This run uses the ASAP7 PDK with modified .lib files. The gates' delay, capacitance and power values were changed, so the results differ from those of the original ASAP7. The other PDK files (.lef, .gds, wire RC) are unchanged.

===== src/rtl/pic_pkg.sv =====
// Shared definitions for the 8259A in-service / acknowledge logic:
// OCW2 command codes, the spurious level, the FSM state type and bit helpers.
package pic_pkg;

  localparam int NUM_IRQ = 8;

  localparam logic [2:0] OCW2_CLR_ROT_AEOI = 3'b000;
  localparam logic [2:0] OCW2_NSEOI        = 3'b001;
  localparam logic [2:0] OCW2_NOP          = 3'b010;
  localparam logic [2:0] OCW2_SEOI         = 3'b011;
  localparam logic [2:0] OCW2_SET_ROT_AEOI = 3'b100;
  localparam logic [2:0] OCW2_ROT_NSEOI    = 3'b101;
  localparam logic [2:0] OCW2_SET_PRIO     = 3'b110;
  localparam logic [2:0] OCW2_ROT_SEOI     = 3'b111;

  localparam logic [2:0] SPURIOUS_LEVEL = 3'd7;

  typedef enum logic [2:0] {
    ST_IDLE,
    ST_REQ,
    ST_ACK1,
    ST_WAIT2,
    ST_ACK2
  } state_t;

  function automatic logic [7:0] onehot(input logic [2:0] lvl);
    return 8'b0000_0001 << lvl;
  endfunction

  function automatic logic [2:0] encode(input logic [7:0] vec);
    logic [2:0] r;
    r = 3'd0;
    for (int i = 0; i < NUM_IRQ; i++) begin
      if (vec[i]) r = 3'(i);
    end
    return r;
  endfunction

endpackage


===== src/rtl/isr_priority_find.sv =====
// Rotated highest-priority scan over the ISR: starts one above the marker bit
// (bit 0 when no marker is set) and wraps upward.
module isr_priority_find
  import pic_pkg::*;
(
  input  logic [7:0] isr,
  input  logic [7:0] marker,
  output logic       found,
  output logic [2:0] level
);

  logic [2:0] start;
  logic [2:0] idx;

  always_comb begin
    start = 3'd0;
    for (int i = 0; i < NUM_IRQ; i++) begin
      if (marker[i]) start = 3'(i + 1);
    end
    found = 1'b0;
    level = 3'd0;
    idx   = 3'd0;
    for (int i = 0; i < NUM_IRQ; i++) begin
      idx = start + 3'(i);
      if (!found && isr[idx]) begin
        found = 1'b1;
        level = idx;
      end
    end
  end

endmodule


===== src/rtl/in_service_control.sv =====
// 8259A in-service control: INT/INTA handshake FSM, ISR and rotation marker
// ownership, 8086 vector output and OCW2 EOI/rotate execution.
module in_service_control
  import pic_pkg::*;
#(
  parameter int INTA_SYNC_FF = 2
) (
  input  logic       clk,
  input  logic       rst_n,
  input  logic [7:0] interrupt,
  input  logic       inta_n,
  input  logic       aeoi_mode,
  input  logic [4:0] vector_base,
  input  logic       ocw2_valid,
  input  logic [2:0] ocw2_cmd,
  input  logic [2:0] ocw2_level,
  output logic       int_o,
  output logic [7:0] clear_irr,
  output logic [7:0] in_service_register,
  output logic [7:0] highest_level_in_service,
  output logic [7:0] data_o,
  output logic       data_oe
);

  state_t                  state;
  logic [INTA_SYNC_FF-1:0] inta_sync;
  logic                    inta_d;
  logic                    fall_e;
  logic                    rise_e;
  logic [2:0]              lvl;
  logic                    spurious;
  logic                    seen_rise;
  logic                    rot_aeoi;
  logic                    ocw2_q_valid;
  logic [2:0]              ocw2_q_cmd;
  logic [2:0]              ocw2_q_level;
  logic                    ns_found;
  logic [2:0]              ns_level;
  logic [7:0]              isr_set;
  logic [7:0]              isr_clr;
  logic [7:0]              isr_next;
  logic [7:0]              marker_next;
  logic                    rot_next;

  assign fall_e = inta_d & ~inta_sync[INTA_SYNC_FF-1];
  assign rise_e = ~inta_d & inta_sync[INTA_SYNC_FF-1];

  isr_priority_find u_find (
    .isr    (in_service_register),
    .marker (highest_level_in_service),
    .found  (ns_found),
    .level  (ns_level)
  );

  // Set from ACK1 is applied after all clears so it wins a same-cycle EOI.
  always_comb begin
    isr_set     = 8'h00;
    isr_clr     = 8'h00;
    marker_next = highest_level_in_service;
    rot_next    = rot_aeoi;
    if (state == ST_ACK1 && !spurious) isr_set = onehot(lvl);
    if (state == ST_ACK2 && rise_e && aeoi_mode && !spurious) begin
      isr_clr = onehot(lvl);
      if (rot_aeoi) marker_next = onehot(lvl);
    end
    if (ocw2_q_valid) begin
      case (ocw2_q_cmd)
        OCW2_NSEOI: begin
          if (ns_found) isr_clr = isr_clr | onehot(ns_level);
        end
        OCW2_SEOI: isr_clr = isr_clr | onehot(ocw2_q_level);
        OCW2_ROT_NSEOI: begin
          if (ns_found) begin
            isr_clr     = isr_clr | onehot(ns_level);
            marker_next = onehot(ns_level);
          end
        end
        OCW2_ROT_SEOI: begin
          isr_clr     = isr_clr | onehot(ocw2_q_level);
          marker_next = onehot(ocw2_q_level);
        end
        OCW2_SET_PRIO:     marker_next = onehot(ocw2_q_level);
        OCW2_SET_ROT_AEOI: rot_next = 1'b1;
        OCW2_CLR_ROT_AEOI: rot_next = 1'b0;
        default: ;
      endcase
    end
    isr_next = (in_service_register & ~isr_clr) | isr_set;
  end

  always_ff @(posedge clk or negedge rst_n) begin
    if (!rst_n) begin
      state                    <= ST_IDLE;
      inta_sync                <= '1;
      inta_d                   <= 1'b1;
      lvl                      <= 3'd0;
      spurious                 <= 1'b0;
      seen_rise                <= 1'b0;
      rot_aeoi                 <= 1'b0;
      ocw2_q_valid             <= 1'b0;
      ocw2_q_cmd               <= 3'd0;
      ocw2_q_level             <= 3'd0;
      int_o                    <= 1'b0;
      clear_irr                <= 8'h00;
      in_service_register      <= 8'h00;
      highest_level_in_service <= 8'h00;
      data_o                   <= 8'h00;
      data_oe                  <= 1'b0;
    end else begin
      inta_sync                <= {inta_sync[INTA_SYNC_FF-2:0], inta_n};
      inta_d                   <= inta_sync[INTA_SYNC_FF-1];
      ocw2_q_valid             <= ocw2_valid;
      ocw2_q_cmd               <= ocw2_cmd;
      ocw2_q_level             <= ocw2_level;
      in_service_register      <= isr_next;
      highest_level_in_service <= marker_next;
      rot_aeoi                 <= rot_next;
      clear_irr                <= 8'h00;
      case (state)
        ST_IDLE: begin
          if (interrupt != 8'h00 && in_service_register == 8'h00) begin
            state <= ST_REQ;
            int_o <= 1'b1;
          end
        end
        ST_REQ: begin
          if (fall_e) begin
            state     <= ST_ACK1;
            int_o     <= 1'b0;
            seen_rise <= 1'b0;
            if (interrupt != 8'h00) begin
              lvl       <= encode(interrupt);
              spurious  <= 1'b0;
              clear_irr <= onehot(encode(interrupt));
            end else begin
              lvl      <= SPURIOUS_LEVEL;
              spurious <= 1'b1;
            end
          end
        end
        ST_ACK1: begin
          state <= ST_WAIT2;
          if (rise_e) seen_rise <= 1'b1;
        end
        ST_WAIT2: begin
          if (rise_e) seen_rise <= 1'b1;
          if (fall_e && seen_rise) begin
            state   <= ST_ACK2;
            data_oe <= 1'b1;
            data_o  <= {vector_base, lvl};
          end
        end
        ST_ACK2: begin
          if (rise_e) begin
            state   <= ST_IDLE;
            data_oe <= 1'b0;
            data_o  <= 8'h00;
          end
        end
        default: state <= ST_IDLE;
      endcase
    end
  end

endmodule

===== config.mk =====
export PLATFORM = asap7
export DESIGN_NAME = in_service_control
export DESIGN_NICKNAME = d
export VERILOG_FILES = /design/src/rtl/pic_pkg.sv /design/src/rtl/isr_priority_find.sv /design/src/rtl/in_service_control.sv
export SDC_FILE = /design/constraint.sdc
export NUM_CORES = 1
export LEC_CHECK = 0
export ABC_CLOCK_PERIOD_IN_PS = 1010
export BUFFER_PORTS_ARGS = -buffer_cell BUFx2_ASAP7_75t_R
export CAP_MARGIN = 20
export CORE_MARGIN = 2
export CORE_UTILIZATION = 45
export CORNER = WC
export CTS_CLUSTER_SIZE = 24
export DETAILED_ROUTE_END_ITERATION = 6
export HOLD_SLACK_MARGIN = 6.0
export PLACE_DENSITY = 0.66
export SLEW_MARGIN = 30
export SYNTH_ARGS = -nofsm -noshare
export SYNTH_HDL_FRONTEND = slang
export SYNTH_HIERARCHICAL = 1
export SYNTH_MINIMUM_KEEP_SIZE = 0
export SYNTH_SLANG_ARGS = --single-unit
export TNS_END_PERCENT = 1
export WC_NLDM_LIB_FILES = /design/modified/asap7sc7p5t_AO_RVT_SS_nldm_211120.lib /design/modified/asap7sc7p5t_INVBUF_RVT_SS_nldm_220122.lib /design/modified/asap7sc7p5t_OA_RVT_SS_nldm_211120.lib /design/modified/asap7sc7p5t_SIMPLE_RVT_SS_nldm_211120.lib /design/modified/asap7sc7p5t_SEQ_RVT_SS_nldm_220123.lib

===== constraint.sdc =====
# times in ps, capacitances in fF
create_clock -name clk -period 1010 [get_ports clk]
set_input_delay 101 -clock clk [delete_from_list [all_inputs] [get_ports clk]]
set_output_delay 101 -clock clk [all_outputs]
set_load 0.5 [all_outputs]

===== asap7_excerpts/config.mk =====
# Excerpt of asap7/config.mk
# The design's config.mk overrides what is set with ?=.
export DONT_USE_CELLS          = *x1p*_ASAP7* *xp*_ASAP7*
export DONT_USE_CELLS          += SDF* ICG*
export IO_PLACER_H             ?= M4
export IO_PLACER_V             ?= M5
export MIN_ROUTING_LAYER       ?= M2
export MIN_CLK_ROUTING_LAYER   ?= M4
export MAX_ROUTING_LAYER       ?= M7

===== asap7_excerpts/tech.lef =====
# Excerpt of asap7/lef/asap7_tech_1x_201209.lef
LAYER M2
  TYPE ROUTING ;
  DIRECTION HORIZONTAL ;
  WIDTH 0.018 ;
  PITCH 0.045 0.036 ;
END M2
LAYER M3
  TYPE ROUTING ;
  DIRECTION VERTICAL ;
  PITCH 0.036 ;
  WIDTH 0.018 ;
END M3
LAYER M4
  TYPE ROUTING ;
  DIRECTION HORIZONTAL ;
  PITCH 0.048 ;
  WIDTH 0.024 ;
END M4
LAYER M5
  TYPE ROUTING ;
  DIRECTION VERTICAL ;
  PITCH 0.048 ;
  WIDTH 0.024 ;
END M5
LAYER M6
  TYPE ROUTING ;
  DIRECTION HORIZONTAL ;
  PITCH 0.064 ;
  WIDTH 0.032 ;
END M6
LAYER M7
  TYPE ROUTING ;
  DIRECTION VERTICAL ;
  PITCH 0.064 ;
  WIDTH 0.032 ;
  TYPE ROUTING ;
  DIRECTION VERTICAL ;
END M7
# Excerpt of asap7/lef/asap7sc7p5t_28_R_1x_220121a.lef
SITE asap7sc7p5t
  CLASS CORE ;
  SIZE 0.054 BY 0.270 ;
END asap7sc7p5t

===== asap7_excerpts/setRC.tcl =====
# Excerpt of asap7/setRC.tcl
# Resistance in kohm and capacitance in fF, per um of wire. Final timing uses extracted values instead.
set_layer_rc -layer M2 -resistance 4.62311E-02 -capacitance 1.84542E-01
set_layer_rc -layer M3 -resistance 3.63251E-02 -capacitance 1.53955E-01
set_layer_rc -layer M4 -resistance 2.03083E-02 -capacitance 1.89434E-01
set_layer_rc -layer M5 -resistance 1.93005E-02 -capacitance 1.71593E-01
set_layer_rc -layer M6 -resistance 1.18619E-02 -capacitance 1.76146E-01
set_layer_rc -layer M7 -resistance 1.25311E-02 -capacitance 1.47030E-01
set_wire_rc -signal -resistance 3.23151E-02 -capacitance 1.73323E-01
set_wire_rc -clock -resistance 5.13971E-02 -capacitance 1.44549E-01

===== asap7_excerpts/modified/cells.lib =====
/* Modified .lib (not the original ASAP7 values) */
/* An excerpt, not the whole library; the values are the modified ones that the flow read. It holds,
   for a selection of cell families, the type with the most instances after synthesis of the first
   run. It also covers part of the worst setup path after synthesis of the first run. Delay tables
   are given for some arcs of that path, cut to the rows and columns near its slews and loads. Where
   several tables fit an arc's edges, the slowest sets its delay; tables that set no delay on this
   path are left out. Further tables are examples, with their first few index points only. Units and
   nominal conditions, the same in each file, are given once. Everything else is left out. */
/* /design/modified/asap7sc7p5t_AO_RVT_SS_nldm_211120.lib (modified) */
library (asap7sc7p5t_AO_RVT_SS_nldm_211120) {
  delay_model : table_lookup;
  capacitive_load_unit (1,ff);
  leakage_power_unit : "1pW";
  time_unit : "1ps";
  voltage_unit : "1V";
  nom_voltage : 0.63;
  lu_table_template (delay_template_7x7_x1) {
    variable_1 : input_net_transition;
    variable_2 : total_output_net_capacitance;
  }
  cell (AO21x1_ASAP7_75t_R) {
    area : 0.08748;
    leakage_power () {
      value : 1180.72;
    }
    pin (Y) {
      direction : output;
      function : "(A1 * A2) + (B)";
      max_capacitance : 46.08;
    }
    pin (A1) {
      direction : input;
      capacitance : 0.576247;
    }
    pin (A2) {
      direction : input;
      capacitance : 0.591642;
    }
    pin (B) {
      direction : input;
      capacitance : 0.592638;
    }
  }
  cell (AO221x1_ASAP7_75t_R) {
    area : 0.1458;
    pin (Y) {
      direction : output;
      function : "(A1 * A2) + (B1 * B2) + (C)";
      max_capacitance : 46.08;
      timing () {
        related_pin : "B1";
        timing_sense : positive_unate;
        timing_type : combinational;
        when : "(A1 * !A2 * B2 * !C)";
        cell_fall (delay_template_7x7_x1) {
          index_1 ("10, 20");
          index_2 ("1.44, 2.88");
          values ( \
            "30.2278, 35.9094", \
            "31.6559, 37.3396" \
          );
        }
      }
    }
    pin (A1) {
      direction : input;
      capacitance : 0.489614;
    }
    pin (A2) {
      direction : input;
      capacitance : 0.453228;
    }
    pin (B1) {
      direction : input;
      capacitance : 0.541695;
    }
    pin (B2) {
      direction : input;
      capacitance : 0.505188;
    }
    pin (C) {
      direction : input;
      capacitance : 0.501642;
    }
  }
}
/* /design/modified/asap7sc7p5t_INVBUF_RVT_SS_nldm_220122.lib (modified) */
library (asap7sc7p5t_INVBUF_RVT_SS_nldm_211120) {
  lu_table_template (delay_template_7x7_x1) {
    variable_1 : input_net_transition;
    variable_2 : total_output_net_capacitance;
  }
  power_lut_template (power_template_7x7_x1) {
    variable_1 : input_transition_time;
    variable_2 : total_output_net_capacitance;
  }
  cell (BUFx12f_ASAP7_75t_R) {
    area : 0.26244;
    pin (Y) {
      direction : output;
      function : "A";
      max_capacitance : 368.64;
      timing () {
        related_pin : "A";
        timing_sense : positive_unate;
        timing_type : combinational;
        cell_rise (delay_template_7x7_x1) {
          index_1 ("20, 40, 80");
          index_2 ("5.76, 11.52");
          values ( \
            "17.4625, 20.0452", \
            "21.747, 24.3535", \
            "27.7946, 30.4787" \
          );
        }
      }
    }
    pin (A) {
      direction : input;
      capacitance : 2.15403;
    }
  }
  cell (BUFx2_ASAP7_75t_R) {
    area : 0.0729;
    leakage_power () {
      value : 1565.3;
    }
    pin (Y) {
      direction : output;
      function : "A";
      max_capacitance : 92.16;
    }
    pin (A) {
      direction : input;
      capacitance : 0.501435;
    }
  }
  cell (INVx1_ASAP7_75t_R) {
    area : 0.04374;
    leakage_power () {
      value : 410.152;
    }
    pin (Y) {
      direction : output;
      function : "!A";
      max_capacitance : 46.08;
      timing () {
        related_pin : "A";
        timing_sense : negative_unate;
        timing_type : combinational;
        cell_rise (delay_template_7x7_x1) {
          index_1 ("10, 20, 40");
          index_2 ("1.44, 2.88");
          values ( \
            "12.3188, 19.2683", \
            "15.0216, 21.9867", \
            "20.1197, 27.6793" \
          );
        }
      }
      internal_power () {
        related_pin : "A";
        rise_power (power_template_7x7_x1) {
          index_1 ("5, 10, 20");
          index_2 ("0.72, 1.44, 2.88");
          values ( \
            "0.17354, 0.176219, 0.178123", \
            "0.168579, 0.172398, 0.174643", \
            "0.162895, 0.165535, 0.168348" \
          );
        }
      }
    }
    pin (A) {
      direction : input;
      capacitance : 0.752396;
    }
  }
}
/* /design/modified/asap7sc7p5t_OA_RVT_SS_nldm_211120.lib (modified) */
library (asap7sc7p5t_OA_RVT_SS_nldm_211120) {
  lu_table_template (delay_template_7x7_x1) {
    variable_1 : input_net_transition;
    variable_2 : total_output_net_capacitance;
  }
  power_lut_template (power_template_7x7_x1) {
    variable_1 : input_transition_time;
    variable_2 : total_output_net_capacitance;
  }
  cell (OA211x2_ASAP7_75t_R) {
    area : 0.11664;
    pin (Y) {
      direction : output;
      function : "(A1 * B * C) + (A2 * B * C)";
      max_capacitance : 92.16;
      timing () {
        related_pin : "A2";
        timing_sense : positive_unate;
        timing_type : combinational;
        cell_fall (delay_template_7x7_x1) {
          index_1 ("10, 20");
          index_2 ("2.88, 5.76, 11.52");
          values ( \
            "37.0407, 43.4257, 54.1546", \
            "38.6456, 45.0597, 55.7777" \
          );
        }
      }
    }
    pin (A1) {
      direction : input;
      capacitance : 0.642576;
    }
    pin (A2) {
      direction : input;
      capacitance : 0.683592;
    }
    pin (B) {
      direction : input;
      capacitance : 0.518218;
    }
    pin (C) {
      direction : input;
      capacitance : 0.532722;
    }
  }
  cell (OAI21x1_ASAP7_75t_R) {
    area : 0.11664;
    leakage_power () {
      value : 1030.97;
    }
    pin (Y) {
      direction : output;
      function : "(!A1 * !A2) + (!B)";
      max_capacitance : 46.08;
      internal_power () {
        related_pin : "B";
        when : "(!A1 * A2)";
        rise_power (power_template_7x7_x1) {
          index_1 ("5, 10, 20");
          index_2 ("0.72, 1.44, 2.88");
          values ( \
            "0.348819, 0.353184, 0.357014", \
            "0.342619, 0.346974, 0.353149", \
            "0.334258, 0.340124, 0.344239" \
          );
        }
      }
    }
    pin (A1) {
      direction : input;
      capacitance : 1.4601;
    }
    pin (A2) {
      direction : input;
      capacitance : 1.2416;
    }
    pin (B) {
      direction : input;
      capacitance : 1.65794;
    }
  }
}
/* /design/modified/asap7sc7p5t_SIMPLE_RVT_SS_nldm_211120.lib (modified) */
library (asap7sc7p5t_SIMPLE_RVT_SS_nldm_211120) {
  lu_table_template (delay_template_7x7_x1) {
    variable_1 : input_net_transition;
    variable_2 : total_output_net_capacitance;
  }
  cell (AND2x4_ASAP7_75t_R) {
    area : 0.1458;
    pin (Y) {
      direction : output;
      function : "(A * B)";
      max_capacitance : 184.32;
      timing () {
        related_pin : "B";
        timing_sense : positive_unate;
        timing_type : combinational;
        cell_fall (delay_template_7x7_x1) {
          index_1 ("10, 20, 40");
          index_2 ("2.88, 5.76");
          values ( \
            "25.0733, 29.1075", \
            "28.2049, 32.226", \
            "34.3609, 38.2752" \
          );
        }
      }
    }
    pin (A) {
      direction : input;
      capacitance : 1.37205;
    }
    pin (B) {
      direction : input;
      capacitance : 1.31742;
    }
  }
  cell (AND3x1_ASAP7_75t_R) {
    area : 0.08748;
    leakage_power () {
      value : 1341.94;
    }
    pin (Y) {
      direction : output;
      function : "(A * B * C)";
      max_capacitance : 46.08;
    }
    pin (A) {
      direction : input;
      capacitance : 0.790082;
    }
    pin (B) {
      direction : input;
      capacitance : 0.736032;
    }
    pin (C) {
      direction : input;
      capacitance : 0.734894;
    }
  }
  cell (NAND2x1_ASAP7_75t_R) {
    area : 0.08748;
    leakage_power () {
      value : 744.527;
    }
    pin (Y) {
      direction : output;
      function : "(!A) + (!B)";
      max_capacitance : 46.08;
    }
    pin (A) {
      direction : input;
      capacitance : 1.17462;
    }
    pin (B) {
      direction : input;
      capacitance : 1.17404;
    }
  }
  cell (NAND3x1_ASAP7_75t_R) {
    area : 0.16038;
    pin (Y) {
      direction : output;
      function : "(!A) + (!B) + (!C)";
      max_capacitance : 46.08;
      timing () {
        related_pin : "C";
        timing_sense : negative_unate;
        timing_type : combinational;
        cell_fall (delay_template_7x7_x1) {
          index_1 ("20, 40");
          index_2 ("0.72, 1.44");
          values ( \
            "10.7623, 12.8481", \
            "12.9403, 15.2959" \
          );
        }
      }
    }
    pin (A) {
      direction : input;
      capacitance : 1.53073;
    }
    pin (B) {
      direction : input;
      capacitance : 1.48731;
    }
    pin (C) {
      direction : input;
      capacitance : 1.42149;
    }
  }
  cell (NOR2x1_ASAP7_75t_R) {
    area : 0.08748;
    leakage_power () {
      value : 797.993;
    }
    pin (Y) {
      direction : output;
      function : "(!A * !B)";
      max_capacitance : 46.08;
    }
    pin (A) {
      direction : input;
      capacitance : 0.959009;
    }
    pin (B) {
      direction : input;
      capacitance : 0.974767;
    }
  }
  cell (NOR2x2_ASAP7_75t_R) {
    area : 0.1458;
    pin (Y) {
      direction : output;
      function : "(!A * !B)";
      max_capacitance : 92.16;
      timing () {
        related_pin : "A";
        timing_sense : negative_unate;
        timing_type : combinational;
        cell_rise (delay_template_7x7_x1) {
          index_1 ("20, 40");
          index_2 ("1.44, 2.88");
          values ( \
            "16.7363, 21.0931", \
            "20.1756, 25.3224" \
          );
        }
      }
    }
    pin (A) {
      direction : input;
      capacitance : 1.84633;
    }
    pin (B) {
      direction : input;
      capacitance : 1.96576;
    }
  }
  cell (OR3x1_ASAP7_75t_R) {
    area : 0.08748;
    leakage_power () {
      value : 1081.57;
    }
    pin (Y) {
      direction : output;
      function : "(A) + (B) + (C)";
      max_capacitance : 46.08;
      timing () {
        related_pin : "A";
        timing_sense : positive_unate;
        timing_type : combinational;
        cell_rise (delay_template_7x7_x1) {
          index_1 ("5, 10");
          index_2 ("0.72, 1.44");
          values ( \
            "12.128, 15.2005", \
            "13.2275, 16.315" \
          );
        }
      }
    }
    pin (A) {
      direction : input;
      capacitance : 0.67549;
    }
    pin (B) {
      direction : input;
      capacitance : 0.628411;
    }
    pin (C) {
      direction : input;
      capacitance : 0.629052;
    }
  }
  cell (TIEHIx1_ASAP7_75t_R) {
    area : 0.04374;
    leakage_power () {
      value : 0.58683;
    }
    pin (H) {
      direction : output;
      function : "1";
    }
  }
  cell (XOR2x2_ASAP7_75t_R) {
    area : 0.16038;
    leakage_power () {
      value : 2073.66;
    }
    pin (Y) {
      direction : output;
      function : "(A * !B) + (!A * B)";
      max_capacitance : 92.16;
      timing () {
        related_pin : "A";
        timing_sense : positive_unate;
        timing_type : combinational;
        when : "!B";
        cell_rise (delay_template_7x7_x1) {
          index_1 ("5, 10, 20");
          index_2 ("1.44, 2.88");
          values ( \
            "23.0016, 27.2531", \
            "24.0158, 28.2582", \
            "25.763, 30.0052" \
          );
        }
      }
    }
    pin (A) {
      direction : input;
      capacitance : 1.05907;
    }
    pin (B) {
      direction : input;
      capacitance : 1.12644;
    }
  }
}
/* /design/modified/asap7sc7p5t_SEQ_RVT_SS_nldm_220123.lib (modified) */
library (asap7sc7p5t_SEQ_RVT_SS_nldm_220123) {
  lu_table_template (delay_template_7x7) {
    variable_1 : input_net_transition;
    variable_2 : total_output_net_capacitance;
  }
  power_lut_template (passive_power_template_7x1) {
    variable_1 : input_transition_time;
  }
  cell (DFFASRHQNx1_ASAP7_75t_R) {
    area : 0.37908;
    leakage_power () {
      value : 3724.08;
    }
    pin (QN) {
      direction : output;
      function : "IQN";
      max_capacitance : 46.08;
      timing () {
        related_pin : "CLK";
        timing_sense : non_unate;
        timing_type : rising_edge;
        cell_fall (delay_template_7x7) {
          index_1 ("5, 10");
          index_2 ("1.44, 2.88");
          values ( \
            "56.51, 65.4532", \
            "57.6775, 66.6225" \
          );
        }
      }
    }
    pin (CLK) {
      direction : input;
      capacitance : 0.451341;
      internal_power () {
        when : "(!D * !RESETN * !SETN * !QN)";
        rise_power (passive_power_template_7x1) {
          index_1 ("5, 10");
          values ( \
            "0.354488, 0.351862" \
          );
        }
      }
    }
    pin (D) {
      direction : input;
      capacitance : 0.548923;
    }
    pin (RESETN) {
      direction : input;
      capacitance : 0.732186;
    }
    pin (SETN) {
      direction : input;
      capacitance : 1.06747;
    }
    ff (IQN,IQNN) {
      clear : "!SETN";
      clocked_on : "CLK";
      next_state : "!D";
      preset : "!RESETN";
    }
  }
}

The following results are with the modified .lib, not the original.
== The excerpt's cells in the synthesized netlist of the first run ==
Instances and area
  INVx1: count 66, area 2.887 µm²
  DFFASRHQNx1: count 53, area 20.091 µm²
  AO21x1: count 30, area 2.624 µm²
  OR3x1: count 26, area 2.274 µm²
  OAI21x1: count 25, area 2.916 µm²
  NOR2x1: count 18, area 1.575 µm²
  OA211x2: count 16, area 1.866 µm²
  AND3x1: count 15, area 1.312 µm²
  BUFx2: count 15, area 1.094 µm²
  AO221x1: count 12, area 1.750 µm²
  NAND2x1: count 11, area 0.962 µm²
  NAND3x1: count 3, area 0.481 µm²
  NOR2x2: count 3, area 0.437 µm²
  BUFx12f: count 2, area 0.525 µm²
  XOR2x2: count 2, area 0.321 µm²
  AND2x4: count 1, area 0.146 µm²
  TIEHIx1: count 1, area 0.044 µm²
  other types (27): count 147, area 18.079 µm²
  all cells: count 446, area 59.384 µm²

== Cell delays on the worst setup path before layout of the first run ==
Ideal clock, no wire load.
Start of the path
  path kind: reg-to-reg
  launch clock arrival: 0.0 ps
Arcs
  DFFASRHQNx1: arc CLK to QN, edge in and out rise to fall, input transition 0.0 ps, fanout 2, output load 2.20 fF, arc delay 60.0 ps
  INVx1: arc A to Y, edge in and out fall to rise, input transition 33.3 ps, fanout 2, output load 2.65 fF, arc delay 24.6 ps
  BUFx12f: arc A to Y, edge in and out rise to rise, input transition 33.7 ps, fanout 9, output load 8.16 fF, arc delay 21.5 ps
  NOR2x2: arc A to Y, edge in and out rise to fall, input transition 11.5 ps, fanout 1, output load 1.16 fF, arc delay 12.4 ps
  AOI22x1: arc B2 to Y, edge in and out fall to rise, input transition 12.7 ps, fanout 10, output load 6.56 fF, arc delay 36.0 ps
  OAI21x1: arc B to Y, edge in and out rise to fall, input transition 67.8 ps, fanout 3, output load 2.59 fF, arc delay 25.5 ps
  BUFx6f: arc A to Y, edge in and out fall to fall, input transition 28.9 ps, fanout 10, output load 8.43 fF, arc delay 25.0 ps
  AO21x1: arc A2 to Y, edge in and out fall to fall, input transition 14.3 ps, fanout 4, output load 2.35 fF, arc delay 25.6 ps
  OA211x2: arc A2 to Y, edge in and out fall to fall, input transition 19.4 ps, fanout 3, output load 3.20 fF, arc delay 39.3 ps
  NOR2x2: arc A to Y, edge in and out fall to rise, input transition 22.1 ps, fanout 2, output load 1.91 fF, arc delay 18.5 ps
  AND5x2: arc C to Y, edge in and out rise to rise, input transition 21.2 ps, fanout 7, output load 5.68 fF, arc delay 65.0 ps
  AND4x2: arc A to Y, edge in and out rise to rise, input transition 47.4 ps, fanout 2, output load 2.58 fF, arc delay 56.7 ps
  NAND3x1: arc C to Y, edge in and out rise to fall, input transition 30.3 ps, fanout 1, output load 1.32 fF, arc delay 13.7 ps
  AND2x4: arc B to Y, edge in and out fall to fall, input transition 15.5 ps, fanout 5, output load 3.39 fF, arc delay 27.5 ps
  INVx1: arc A to Y, edge in and out fall to rise, input transition 14.2 ps, fanout 4, output load 2.62 fF, arc delay 19.1 ps
  NOR2x1: arc A to Y, edge in and out rise to fall, input transition 30.8 ps, fanout 4, output load 1.94 fF, arc delay 25.4 ps
  AO32x1: arc B2 to Y, edge in and out fall to fall, input transition 27.9 ps, fanout 1, output load 0.54 fF, arc delay 30.5 ps
  AO221x1: arc B1 to Y, edge in and out fall to fall, input transition 10.7 ps, fanout 1, output load 1.66 fF, arc delay 31.2 ps
  OAI21x1: arc B to Y, edge in and out fall to rise, input transition 18.0 ps, fanout 1, output load 0.55 fF, arc delay 7.8 ps
At the end point
  arrival: 565.3 ps
  required time: 987.9 ps
  slack: 422.6 ps

The following results are with the modified .lib, not the original.
==> run metrics, run 1 <==
outcome=completed; WL final=1.33 mm; First DRT Iteration DRCs=140; vias=4639; wire per inst=2.15 µm; total grt overflow=0; Syn Inst Count=446; DRT Pass-1 Iters=4; Total Nets Final=561; Max Fanout on Critical Path=21; final setup fails=0; Fmax=1250 MHz; Rows=41; Die W=15.5 µm; area share of fa/ha/maj cells after synthesis=0%; Least-Margin Pin Slew=198 ps; share of layout cells above drive strength 1=27.5%; Initial Util=47.1%; drt drc=0; RSZ-0062 raised after global routing=no; largest net degree at the start of global routing=54; fraction of the yosys area taken by sequential cells=33.8%; number of synthesized register bits=53; WS Path Type=flop to flop; htree depth=2; drt via density=7.48; Final Hold Viols=0; share of the clock period used by the worst path=79.0%; DP HPWL=1.07 mm; Area growth syn-to-layout=11.9%; worst skew pair latency=56 ps; post-synth top area share=33.8%; fillcell total=683; clock sinks=53; XOR/XNOR Fraction of Synth Area=0.810%; area of the core=126 µm²; CTS tree=done; clock buffer depth=2; # resized after CTS=0; Synthesis Warnings=33; Final Skew=4.76 ps; IO Pins=58; async set or reset register ratio after synthesis=100%; Die Area=240 µm²; vias in the first global route=4120; Critical Path Sink Type=flop; Avg Inst Size Synth=0.133 µm²; main combinational cell family by area after synthesis=compound AO/OA/AOI/OAI gates; Worst EP required=1045 ps; max_cap viols=0; Slew Viols, Final=0; Max-slew headroom=38.2%; Simple-Gate Fraction of Synth Area=24.2%; total negative slack=0 ps; top post-synthesis cells by area=DFFASRHQNx1 34%, OAI21x1 4.9%, INVx1 4.9%; Buffers on Ports=57; CTS buffer count=5; first-pass GRT wire length=2.11 mm; type of origin of the critical path=flop; mapped cell area=59.4 µm²; Worst Path Arrival=833 ps; Period minus WS final=798 ps; Clock Root Buffer=BUFx4; Die Span Y=15.5 µm; Yosys top cell by area=DFFASRHQNx1; antenna viol nets, final=0; # Post-CTS Setup Buffers=0; Clock Pin Slew Worst Setup and Hold Paths=30 ps; ys flop type=DFFASRHQNx1; distinct cell type count after synthesis=44; complex-gate fraction of the synthesized area=31.5%; hold-fix buffers at CTS=0; overall routing resource usage=6.57%; Min-Delay Path Class=flop to flop; ANT cells=0; GPL Wtd Cong=0.563
## metrics by stage
step | utilization (%) | setup slack [ps] | hold slack, ps | instances | instance area [µm²]
global placement | 52.1 | 238 | 42.9 | 612 | 65.7
CTS | 52.7 | 220 | 42.5 | 620 | 66.4
floorplan | - | 423 | 42.7 | 498 | 61.7
finish | 52.7 | 212 | 42.4 | 620 | 66.4
detailed placement | 52.1 | 224 | 43.4 | 612 | 65.7
global route | 52.7 | 186 | 39.7 | 620 | 66.4
## registers in the layout (all words and copies together), names as in the netlist
| name | cells |
|---|---|
| clear_irr | 8 |
| data_o | 8 |
| data_oe | 1 |
| highest_level_in_service | 8 |
| in_service_register | 8 |
| int_o | 1 |
| inta_d | 1 |
| inta_sync | 2 |
| lvl | 3 |
| ocw2_q_cmd | 3 |
| ocw2_q_level | 3 |
| ocw2_q_valid | 1 |
| rot_aeoi | 1 |
| seen_rise | 1 |
| spurious | 1 |
| state | 3 |
## layout make-up
cell class / count / area, µm² / area share [%]
clock buffers: 6 / 0.583 / 0.878
clock inverters: 2 / 0.160 / 0.241
inverters: 69 / 3.15 / 4.74
multi-input cells: 298 / 33.6 / 50.5
flip-flops and latches: 53 / 20.1 / 30.2
well taps: 82 / 2.39 / 3.60
tie cells: 53 / 2.32 / 3.49
repair buffers: 57 / 4.17 / 6.28
## cell usage after synthesis, types with 3 or more instances
cell type	number
AO21x1	30
AO221x1	12
AND3x1	15
AO22x1	8
BUFx2	15
NAND3x1	3
OA21x2	12
AND3x2	3
NOR3x1	4
AOI211x1	7
AND4x2	4
AND2x2	10
AOI22x1	3
AOI21x1	13
NAND2x1	11
OAI21x1	25
INVx1	66
BUFx6f	3
OR2x2	14
NOR2x2	3
DFFASRHQNx1	53
AO211x2	7
NOR2x1	18
BUFx3	4
OA211x2	16
AO32x1	18
OR3x1	26
OR4x1	13
AND4x1	10
## placed cells by master, fill, tap and decap left out, types with 3 or more instances in the layout
cell / synthesis / final
AND2x2: 10 / 10
AND3x1: 15 / 15
AND3x2: 3 / 3
AND4x1: 10 / 10
AND4x2: 4 / 4
AO211x2: 7 / 7
AO21x1: 30 / 30
AO221x1: 12 / 12
AO22x1: 8 / 8
AO32x1: 18 / 18
AOI211x1: 7 / 7
AOI21x1: 13 / 13
AOI22x1: 3 / 3
BUFx2: 15 / 57
BUFx4: 0 / 5
DFFASRHQNx1: 53 / 53
INVx1: 66 / 66
NAND2x1: 11 / 11
NAND3x1: 3 / 3
NOR2x1: 18 / 18
NOR2x2: 3 / 3
NOR3x1: 4 / 4
OA211x2: 16 / 16
OA21x2: 12 / 12
OAI21x1: 25 / 25
OR2x2: 14 / 14
OR3x1: 26 / 26
OR4x1: 13 / 13
TIEHIx1: 1 / 53
## critical path: stages, from the launching register on
cell,delay (ps)
DFFASRHQNx1,68
INVx1,93
INVx2,72
AOI22x1,53
OAI21x1,78
AO21x1,48
OA211x2,42
NOR2x2,18
AND5x2,68
AND4x2,59
NAND3x1,14
AND2x4,31
INVx1,21
NOR2x1,29
AO32x1,33
AO221x1,32
OAI21x1,8
## logic make-up (layout without fill, tap and decap cells)
family	after synthesis	after routing
AO/OA/AOI/OAI	153	153
buffers and inverters	94	134
XOR/XNOR	3	3
other	1	53
flip-flops	53	53
AND/OR/NAND/NOR	142	142
## final timing paths
check	from	to	slack, ps	cells past startpoint
setup / recovery	highest_level_in_service[7]$_DFF_PN0_	in_service_register[2]$_DFF_PN0_	212	16
hold / removal	inta_sync[0]$_DFF_PN1_	inta_sync[1]$_DFF_PN1_	42	1
setup reg to reg	highest_level_in_service[7]$_DFF_PN0_	in_service_register[2]$_DFF_PN0_	212	16
hold reg to reg	inta_sync[0]$_DFF_PN1_	inta_sync[1]$_DFF_PN1_	42	1
max in group asynchronous	rst_n	inta_sync[0]$_DFF_PN1_	866	1
min in group asynchronous	rst_n	data_o[3]$_DFFE_PN0P_	74	1
## layer usage
| layer | track usage, % | vias to the layer above | wire, µm |
|---|---|---|---|
| M5 | 1.35 | 0 | 32 |
| M6 | 0 | 0 | 0 |
| M1 | - | 1746 | - |
| M2 | 15.0 | 2561 | 502 |
| M7 | 0 | - | 0 |
| M3 | 13.6 | 286 | 683 |
| M4 | 1.89 | 46 | 115 |
Power of run 1 is not shown: default switching activity piles up to over one toggle a cycle in this logic, so the estimate is an artifact.
==> run 2, diff against run 1 <==
--- a/config.mk
+++ b/config.mk
@@ -5,7 +5,8 @@
 export SDC_FILE = /design/constraint.sdc
 export NUM_CORES = 1
 export LEC_CHECK = 0
-export ABC_CLOCK_PERIOD_IN_PS = 1010
+export ABC_AREA = 1
+export ABC_CLOCK_PERIOD_IN_PS = 650
 export BUFFER_PORTS_ARGS = -buffer_cell BUFx2_ASAP7_75t_R
 export CAP_MARGIN = 20
 export CORE_MARGIN = 2
@@ -14,7 +15,7 @@
 export CTS_CLUSTER_SIZE = 24
 export DETAILED_ROUTE_END_ITERATION = 6
 export HOLD_SLACK_MARGIN = 6.0
-export PLACE_DENSITY = 0.66
+export PLACE_DENSITY = 0.68
 export SLEW_MARGIN = 30
 export SYNTH_ARGS = -nofsm -noshare
 export SYNTH_HDL_FRONTEND = slang
==> constraint.sdc (replaced) <==
# times in ps, capacitances in fF
create_clock -name clk -period 650 [get_ports clk]
set_input_delay 65 -clock clk [delete_from_list [all_inputs] [get_ports clk]]
set_output_delay 65 -clock clk [all_outputs]
set_load 0.5 [all_outputs]
The following results are with the modified .lib, not the original.
==> run 2 against run 1 <==
Effect of this change: sequential share of layout area decreased by 4.8 points; setup slack got worse by 180 ps; count of clock-buffer cells in the layout decreased by 1; first-iteration DRC count decreased by 16%; design area increased by 19%; synthesized area increased by 17%; register-to-register slack got worse by 180 ps; clock skew increased by 0.51 ps; highest routed layer unchanged.
==> run metrics, run 2 <==
async set or reset register ratio after synthesis=100% (unchanged); Worst Path Arrival=658 ps (was 833 ps); first-pass GRT wire length=2.43 mm (was 2.11 mm); Rows=45 (was 41); WS Path Type=flop to flop (unchanged); Worst EP required=687 ps (was 1045 ps); Final Hold Viols=0 (unchanged); First DRT Iteration DRCs=118 (was 140); vias in the first global route=4796 (was 4120); Clock Pin Slew Worst Setup and Hold Paths=33 ps (was 30 ps); Avg Inst Size Synth=0.126 µm² (was 0.133 µm²); Simple-Gate Fraction of Synth Area=25.9% (was 24.2%); M3 GRT Util=14.3% (was 13.6%); DRT Pass-1 Iters=4 (unchanged); placed cell area=77.7 µm² (was 65.7 µm²); Period minus WS final=622 ps (was 798 ps); vias=5298 (was 4639); # resized after CTS=0 (unchanged); Clock Root Buffer=BUFx4 (unchanged); Area growth syn-to-layout=13.2% (was 11.9%); Max-slew headroom=53.9% (was 38.2%); share of the clock period used by the worst path=95.6% (was 79.0%); drt drc=0 (unchanged); share of layout cells above drive strength 1=26.6% (was 27.5%); RSZ-0062 raised after global routing=no (unchanged); grt peak-use layer=M2 (unchanged); most frequent cell after synthesis=INVx1 (unchanged); Critical Path Sink Type=flop (unchanged); r2r setup slk=28 ps (was 212 ps); M2 usage in global routing=15.6% (was 15.0%); Fmax=1610 MHz (was 1250 MHz); GPL Wtd Cong=0.615 (was 0.563); total grt overflow=0 (unchanged); Syn Inst Count=553 (was 446); CTS tree=done (unchanged); ANT cells=0 (unchanged); final setup fails=0 (unchanged); Slew Viols, Final=0 (unchanged); area share of fa/ha/maj cells after synthesis=0% (unchanged); outcome=completed (unchanged); area of the core=150 µm² (was 126 µm²); complex-gate fraction of the synthesized area=33.5% (was 31.5%); clock buffer depth=2 (unchanged); overall routing resource usage=6.87% (was 6.57%); number of synthesized register bits=53 (unchanged); ys flop type=DFFASRHQNx1 (unchanged); mapped cell area=69.8 µm² (was 59.4 µm²); CTS buffer count=5 (unchanged); Yosys top cell by area=DFFASRHQNx1 (unchanged); M4 usage=1.95% (was 1.89%); total negative slack=0 ps (unchanged); worst skew pair latency=57 ps (was 56 ps); Final Cell Area=79.0 µm² (was 66.4 µm²); antenna viol nets, final=0 (unchanged); Die Span Y=16.5 µm (was 15.5 µm); clock sinks=53 (unchanged); Least-Margin Pin Slew=148 ps (was 198 ps); Initial Util=46.4% (was 47.1%); IO Pins=58 (unchanged); max_cap viols=0 (unchanged); Synthesis Warnings=33 (unchanged); top post-synthesis cells by area=DFFASRHQNx1 29%, AOI21x1 7.2%, OAI21x1 6.5% (was DFFASRHQNx1 34%, OAI21x1 4.9%, INVx1 4.9%); WL final=1.55 mm (was 1.33 mm); post-synth top area share=28.8% (was 33.8%); Buffers on Ports=57 (unchanged); Final Skew=5.26 ps (was 4.76 ps); fraction of the yosys area taken by sequential cells=28.8% (was 33.8%); Die Area=271 µm² (was 240 µm²); commonest non-fill, non-tap cell in the layout=INVx1 (unchanged); htree depth=2 (unchanged); type of origin of the critical path=flop (unchanged); largest net degree at the start of global routing=31 (was 54); drt via density=6.99 (was 7.48); most frequent cells in the layout=103 x INVx1, 74 x BUFx2, 53 x DFFASRHQNx1, 53 x TIEHIx1, 43 x AOI21x1 (was 66 x INVx1, 57 x BUFx2, 53 x DFFASRHQNx1, 53 x TIEHIx1, 30 x AO21x1); distinct cell type count after synthesis=43 (was 44); Die W=16.5 µm (was 15.5 µm); DP HPWL=1.28 mm (was 1.07 mm); XOR/XNOR Fraction of Synth Area=0.460% (was 0.810%); main combinational cell family by area after synthesis=compound AO/OA/AOI/OAI gates (unchanged); Min-Delay Path Class=input port to flop (was flop to flop); most instantiated cells after synthesis=103 x INVx1, 53 x DFFASRHQNx1, 43 x AOI21x1, 39 x OAI21x1 (was 66 x INVx1, 53 x DFFASRHQNx1, 30 x AO21x1, 26 x OR3x1, 25 x OAI21x1); Total Nets Final=691 (was 561); Max Fanout on Critical Path=11 (was 21); wire per inst=2.04 µm (was 2.15 µm)
==> run 2: changes by cell type in the layout (fill, tap and decap cells not counted), sizes merged, moves of 15 or more <==
cell and delta:
AO32 -17, NAND3 +16, AOI21 +30, NAND2 +35, OA211 -15, INV +53, BUF +20, AO31 +16
==> run 2: worst paths after layout <==
| path | cells past startpoint | to | start |
|---|---|---|---|
| max | 19 | highest_level_in_service[2]$_DFF_PN0_ | highest_level_in_service[5]$_DFF_PN0_ |
| min | 2 | inta_sync[0]$_DFF_PN1_ | inta_n |
| max reg2reg | 19 | highest_level_in_service[2]$_DFF_PN0_ | highest_level_in_service[5]$_DFF_PN0_ |
| min reg2reg | 1 | inta_sync[1]$_DFF_PN1_ | inta_sync[0]$_DFF_PN1_ |
| max in group asynchronous | 2 | inta_sync[1]$_DFF_PN1_ | rst_n |
| min in group asynchronous | 1 | data_o[7]$_DFFE_PN0P_ | rst_n |
==> run 2: metal layers <==
metal / wire length, µm / vias to the layer above
M1: - / 2039
M2: 579 / 2915
M3: 771 / 292
M4: 147 / 52
M5: 48 / 0
M6: 0 / 0
M7: 0 / -
==> run 2: per-stage QoR <==
step,hold slack [ps],util [%],std cells,setup WS [ps]
CTS,6.43,52.2,751,34.8
detailed placement,44.4,51.7,742,39.0
global route,18.2,52.6,758,1.59
global placement,42.9,51.5,740,36.2
finish,21.5,52.6,758,28.3
floorplan,38.0,-,605,90.7
==> run 2: repair_timing <==
item	CTS	global route
hold buffers	1	7
setup buffers	0	0
hold endpoints to repair	1	7
==> run 2: cell families (layout without fill, tap and decap cells) <==
family,count (synthesis),in the layout
AOI/OAI and AO/OA,185,185
and+or+nand+nor,168,168
DFF,53,53
other,1,53
xor gates and xnor gates,2,2
buffers and inverters,144,207
==> run 2: cell type report <==
cell class                 count  area (µm²)
multi-input combinational    355        41.7
inverter                     121        5.61
clock inverter                 3       0.233
timing repair buffer          78        5.86
clock buffer                   5       0.510
tie                           53        2.32
tap                           90        2.62
sequential                    53        20.1
fill                         822        71.3
==> run 2: critical path: stages (launching register included) <==
cell and delay (ps):
DFFASRHQNx1 57, INVx1 39, NOR2x2 35, OAI21x1 18
AND2x4 33, BUFx3 35, INVx2 27, AOI21x1 21
OAI21x1 18, NAND2x1 29, AOI211x1 30, NAND3x1 40
NOR2x1 30, NOR2x1 22, AOI21x1 23, INVx1 21
AND4x1 59, AO31x2 31, AOI21x1 10, OAI21x1 13
Power of run 2 is left out for the same reason.
==> run 3, diff against run 2 <==
--- a/config.mk
+++ b/config.mk
@@ -5,7 +5,6 @@
 export SDC_FILE = /design/constraint.sdc
 export NUM_CORES = 1
 export LEC_CHECK = 0
-export ABC_AREA = 1
 export ABC_CLOCK_PERIOD_IN_PS = 650
 export BUFFER_PORTS_ARGS = -buffer_cell BUFx2_ASAP7_75t_R
 export CAP_MARGIN = 20
@@ -15,7 +14,7 @@
 export CTS_CLUSTER_SIZE = 24
 export DETAILED_ROUTE_END_ITERATION = 6
 export HOLD_SLACK_MARGIN = 6.0
-export PLACE_DENSITY = 0.68
+export PLACE_DENSITY = 0.69
 export SLEW_MARGIN = 30
 export SYNTH_ARGS = -nofsm -noshare
 export SYNTH_HDL_FRONTEND = slang
The following results are with the modified .lib, not the original.
==> run 3 against run 2 <==
Effect of this change: critical path depth down 3; global-route usage down 0.36 points; via count down 12%; register-to-register slack worse by 5 ps; worst hold slack worse by 13 ps; critical path type unchanged; critical endpoint is now in_service_register[2]$_DFF_PN0_; highest routed layer unchanged.
==> run metrics, run 3 (synthesis results as in run 1) <==
Min-Delay Path Class=input port to flop (unchanged); Initial Util=47.1% (was 46.4%); Slew Viols, Final=0 (unchanged); Worst EP required=688 ps (was 687 ps); DP HPWL=1.07 mm (was 1.28 mm); Least-Margin Pin Slew=189 ps (was 148 ps); GPL Wtd Cong=0.569 (was 0.615); Final Skew=4.83 ps (was 5.26 ps); Worst Hold End=ocw2_q_cmd[1]$_DFF_PN0_ (was inta_sync[0]$_DFF_PN1_); DRT Pass-1 Iters=3 (was 4); drt drc=0 (unchanged); vias=4650 (was 5298); Slowest-stage cell, CP=DFFASRHQNx1 (was AND4x1); Critical Path Sink Type=flop (unchanged); clock sinks=53 (unchanged); hold-fix buffers at CTS=0 (was 1); # Post-CTS Setup Buffers=0 (unchanged); worst-case reg-to-reg path depth=16 (was 19); Final Hold Viols=0 (unchanged); Die Span Y=15.5 µm (was 16.5 µm); Clock Root Buffer=BUFx4 (unchanged); Die W=15.5 µm (was 16.5 µm); share of layout cells above drive strength 1=29.3% (was 26.6%); vias in the first global route=4138 (was 4796); Worst Path Arrival=664 ps (was 658 ps); # resized after CTS=0 (unchanged); Max-slew headroom=41.0% (was 53.9%); R2R Path Start=highest_level_in_service[6]$_DFF_PN0_ (was highest_level_in_service[5]$_DFF_PN0_); Die Area=240 µm² (was 271 µm²); outcome=completed (unchanged); most frequent cells in the layout=70 x BUFx2, 66 x INVx1, 53 x DFFASRHQNx1, 53 x TIEHIx1, 30 x AO21x1 (was 103 x INVx1, 74 x BUFx2, 53 x DFFASRHQNx1, 53 x TIEHIx1, 43 x AOI21x1); Rows=41 (was 45); First DRT Iteration DRCs=108 (was 118); htree depth=2 (unchanged); WL final=1.31 mm (was 1.55 mm); largest net degree at the start of global routing=54 (was 31); worst skew pair latency=56 ps (was 57 ps); final setup fails=0 (unchanged); crit path cell chain=INVx1, OR2x2, AOI21x1, OA211x2, XOR2x2, NOR2x2, NAND3x1, AND5x2, AND4x2, NAND3x1, AND2x4, INVx1, NOR2x1, AO32x1, AO221x1, OAI21x1 (was INVx1, NOR2x2, OAI21x1, AND2x4, BUFx3, INVx2, AOI21x1, OAI21x1, NAND2x1, AOI211x1, NAND3x1, NOR2x1, NOR2x1, AOI21x1, INVx1, AND4x1, AO31x2, AOI21x1, OAI21x1); area of the core=126 µm² (was 150 µm²); RSZ-0062 raised after global routing=no (unchanged); Clock Pin Slew Worst Setup and Hold Paths=30 ps (was 33 ps); M2 Routed Length=470 µm (was 579 µm); total negative slack=0 ps (unchanged); commonest non-fill, non-tap cell in the layout=BUFx2 (was INVx1); type of origin of the critical path=flop (unchanged); Hold Startpoint=ocw2_cmd[1] (was inta_n); clock buffer depth=2 (unchanged); overall routing resource usage=6.51% (was 6.87%); hold path depth=1 (was 2); Reg-to-Reg End=in_service_register[2]$_DFF_PN0_ (was highest_level_in_service[2]$_DFF_PN0_); CTS buffer count=5 (unchanged); Fmax=1600 MHz (was 1610 MHz); antenna viol nets, final=0 (unchanged); share of the clock period used by the worst path=96.4% (was 95.6%); WS Path Type=flop to flop (unchanged); drt via density=7.33 (was 6.99); IO Pins=58 (unchanged); CTS tree=done (unchanged); DR WL M3=674 µm (was 771 µm); wire per inst=2.07 µm (was 2.04 µm); fillcell total=690 (was 822); r2r setup slk=24 ps (was 28 ps); total grt overflow=0 (unchanged); first-pass GRT wire length=2.09 mm (was 2.43 mm); Buffers on Ports=57 (unchanged); ANT cells=0 (unchanged); WL M4=129 µm (was 147 µm); Area growth syn-to-layout=13.7% (was 13.2%); Max Fanout on Critical Path=7 (was 11); Total Nets Final=575 (was 691); Period minus WS final=626 ps (was 622 ps); max_cap viols=0 (unchanged); Largest stage delay, worst path=71 ps (was 59 ps)
-- run 3: critical path: cells and delay by family, from the launching register on --
family                 cells  cell delay, ps
AND/OR/NAND/NOR            8             277
AO/OA/AOI/OAI              5             141
flip-flops                 1              71
buffers and inverters      2              67
XOR/XNOR                   1              45
-- run 3: final cells by class --
class                      count  area (µm²)  area share, %
clock buffer                   6       0.583          0.864
clock inverter                 2       0.146          0.216
inverter                      69        3.15           4.66
multi-input combinational    298        33.6           49.7
sequential                    53        20.1           29.8
tap                           82        2.39           3.54
tie                           53        2.32           3.43
timing repair buffer          71        5.26           7.80
-- run 3: stage by stage --
stage / worst slack, ps / cell area (µm²) / utilization (%) / std cells / hold slack [ps]
3_5_place_dp: 30.6 / 66.3 / 52.5 / 619 / 43.3
4_1_cts: 30.1 / 67.0 / 53.1 / 627 / 6.08
6_report: 23.5 / 67.5 / 53.5 / 634 / 8.54
3_3_place_gp: 38.9 / 66.3 / 52.5 / 619 / 42.9
2_1_floorplan: 62.6 / 61.7 / - / 498 / 38.0
5_1_grt: 6.57 / 67.5 / 53.5 / 634 / 6.03
-- run 3: how the worst max path moves through the flow --
stage               slack (ps)                                   from  depth (start not counted)                          endpoint
global route                 7  highest_level_in_service[6]$_DFF_PN0_                         16  in_service_register[2]$_DFF_PN0_
detailed placement          31  highest_level_in_service[6]$_DFF_PN0_                         16  in_service_register[2]$_DFF_PN0_
global placement            39  highest_level_in_service[6]$_DFF_PN0_                         16  in_service_register[2]$_DFF_PN0_
floorplan                   63  highest_level_in_service[5]$_DFF_PN0_                         18  in_service_register[2]$_DFF_PN0_
finish                      24  highest_level_in_service[6]$_DFF_PN0_                         16  in_service_register[2]$_DFF_PN0_
CTS                         30  highest_level_in_service[6]$_DFF_PN0_                         16  in_service_register[2]$_DFF_PN0_
-- run 3: metal layers --
metal  share of wire [%]  up-vias  GRT usage, %
M2                    36     2548          14.3
M1                     -     1774             -
M7                     0        -             0
M3                    51      285          13.7
M4                   9.8       43          1.91
M6                     0        0             0
M5                   3.0        0          1.55
Power of run 3 is left out for the same reason.
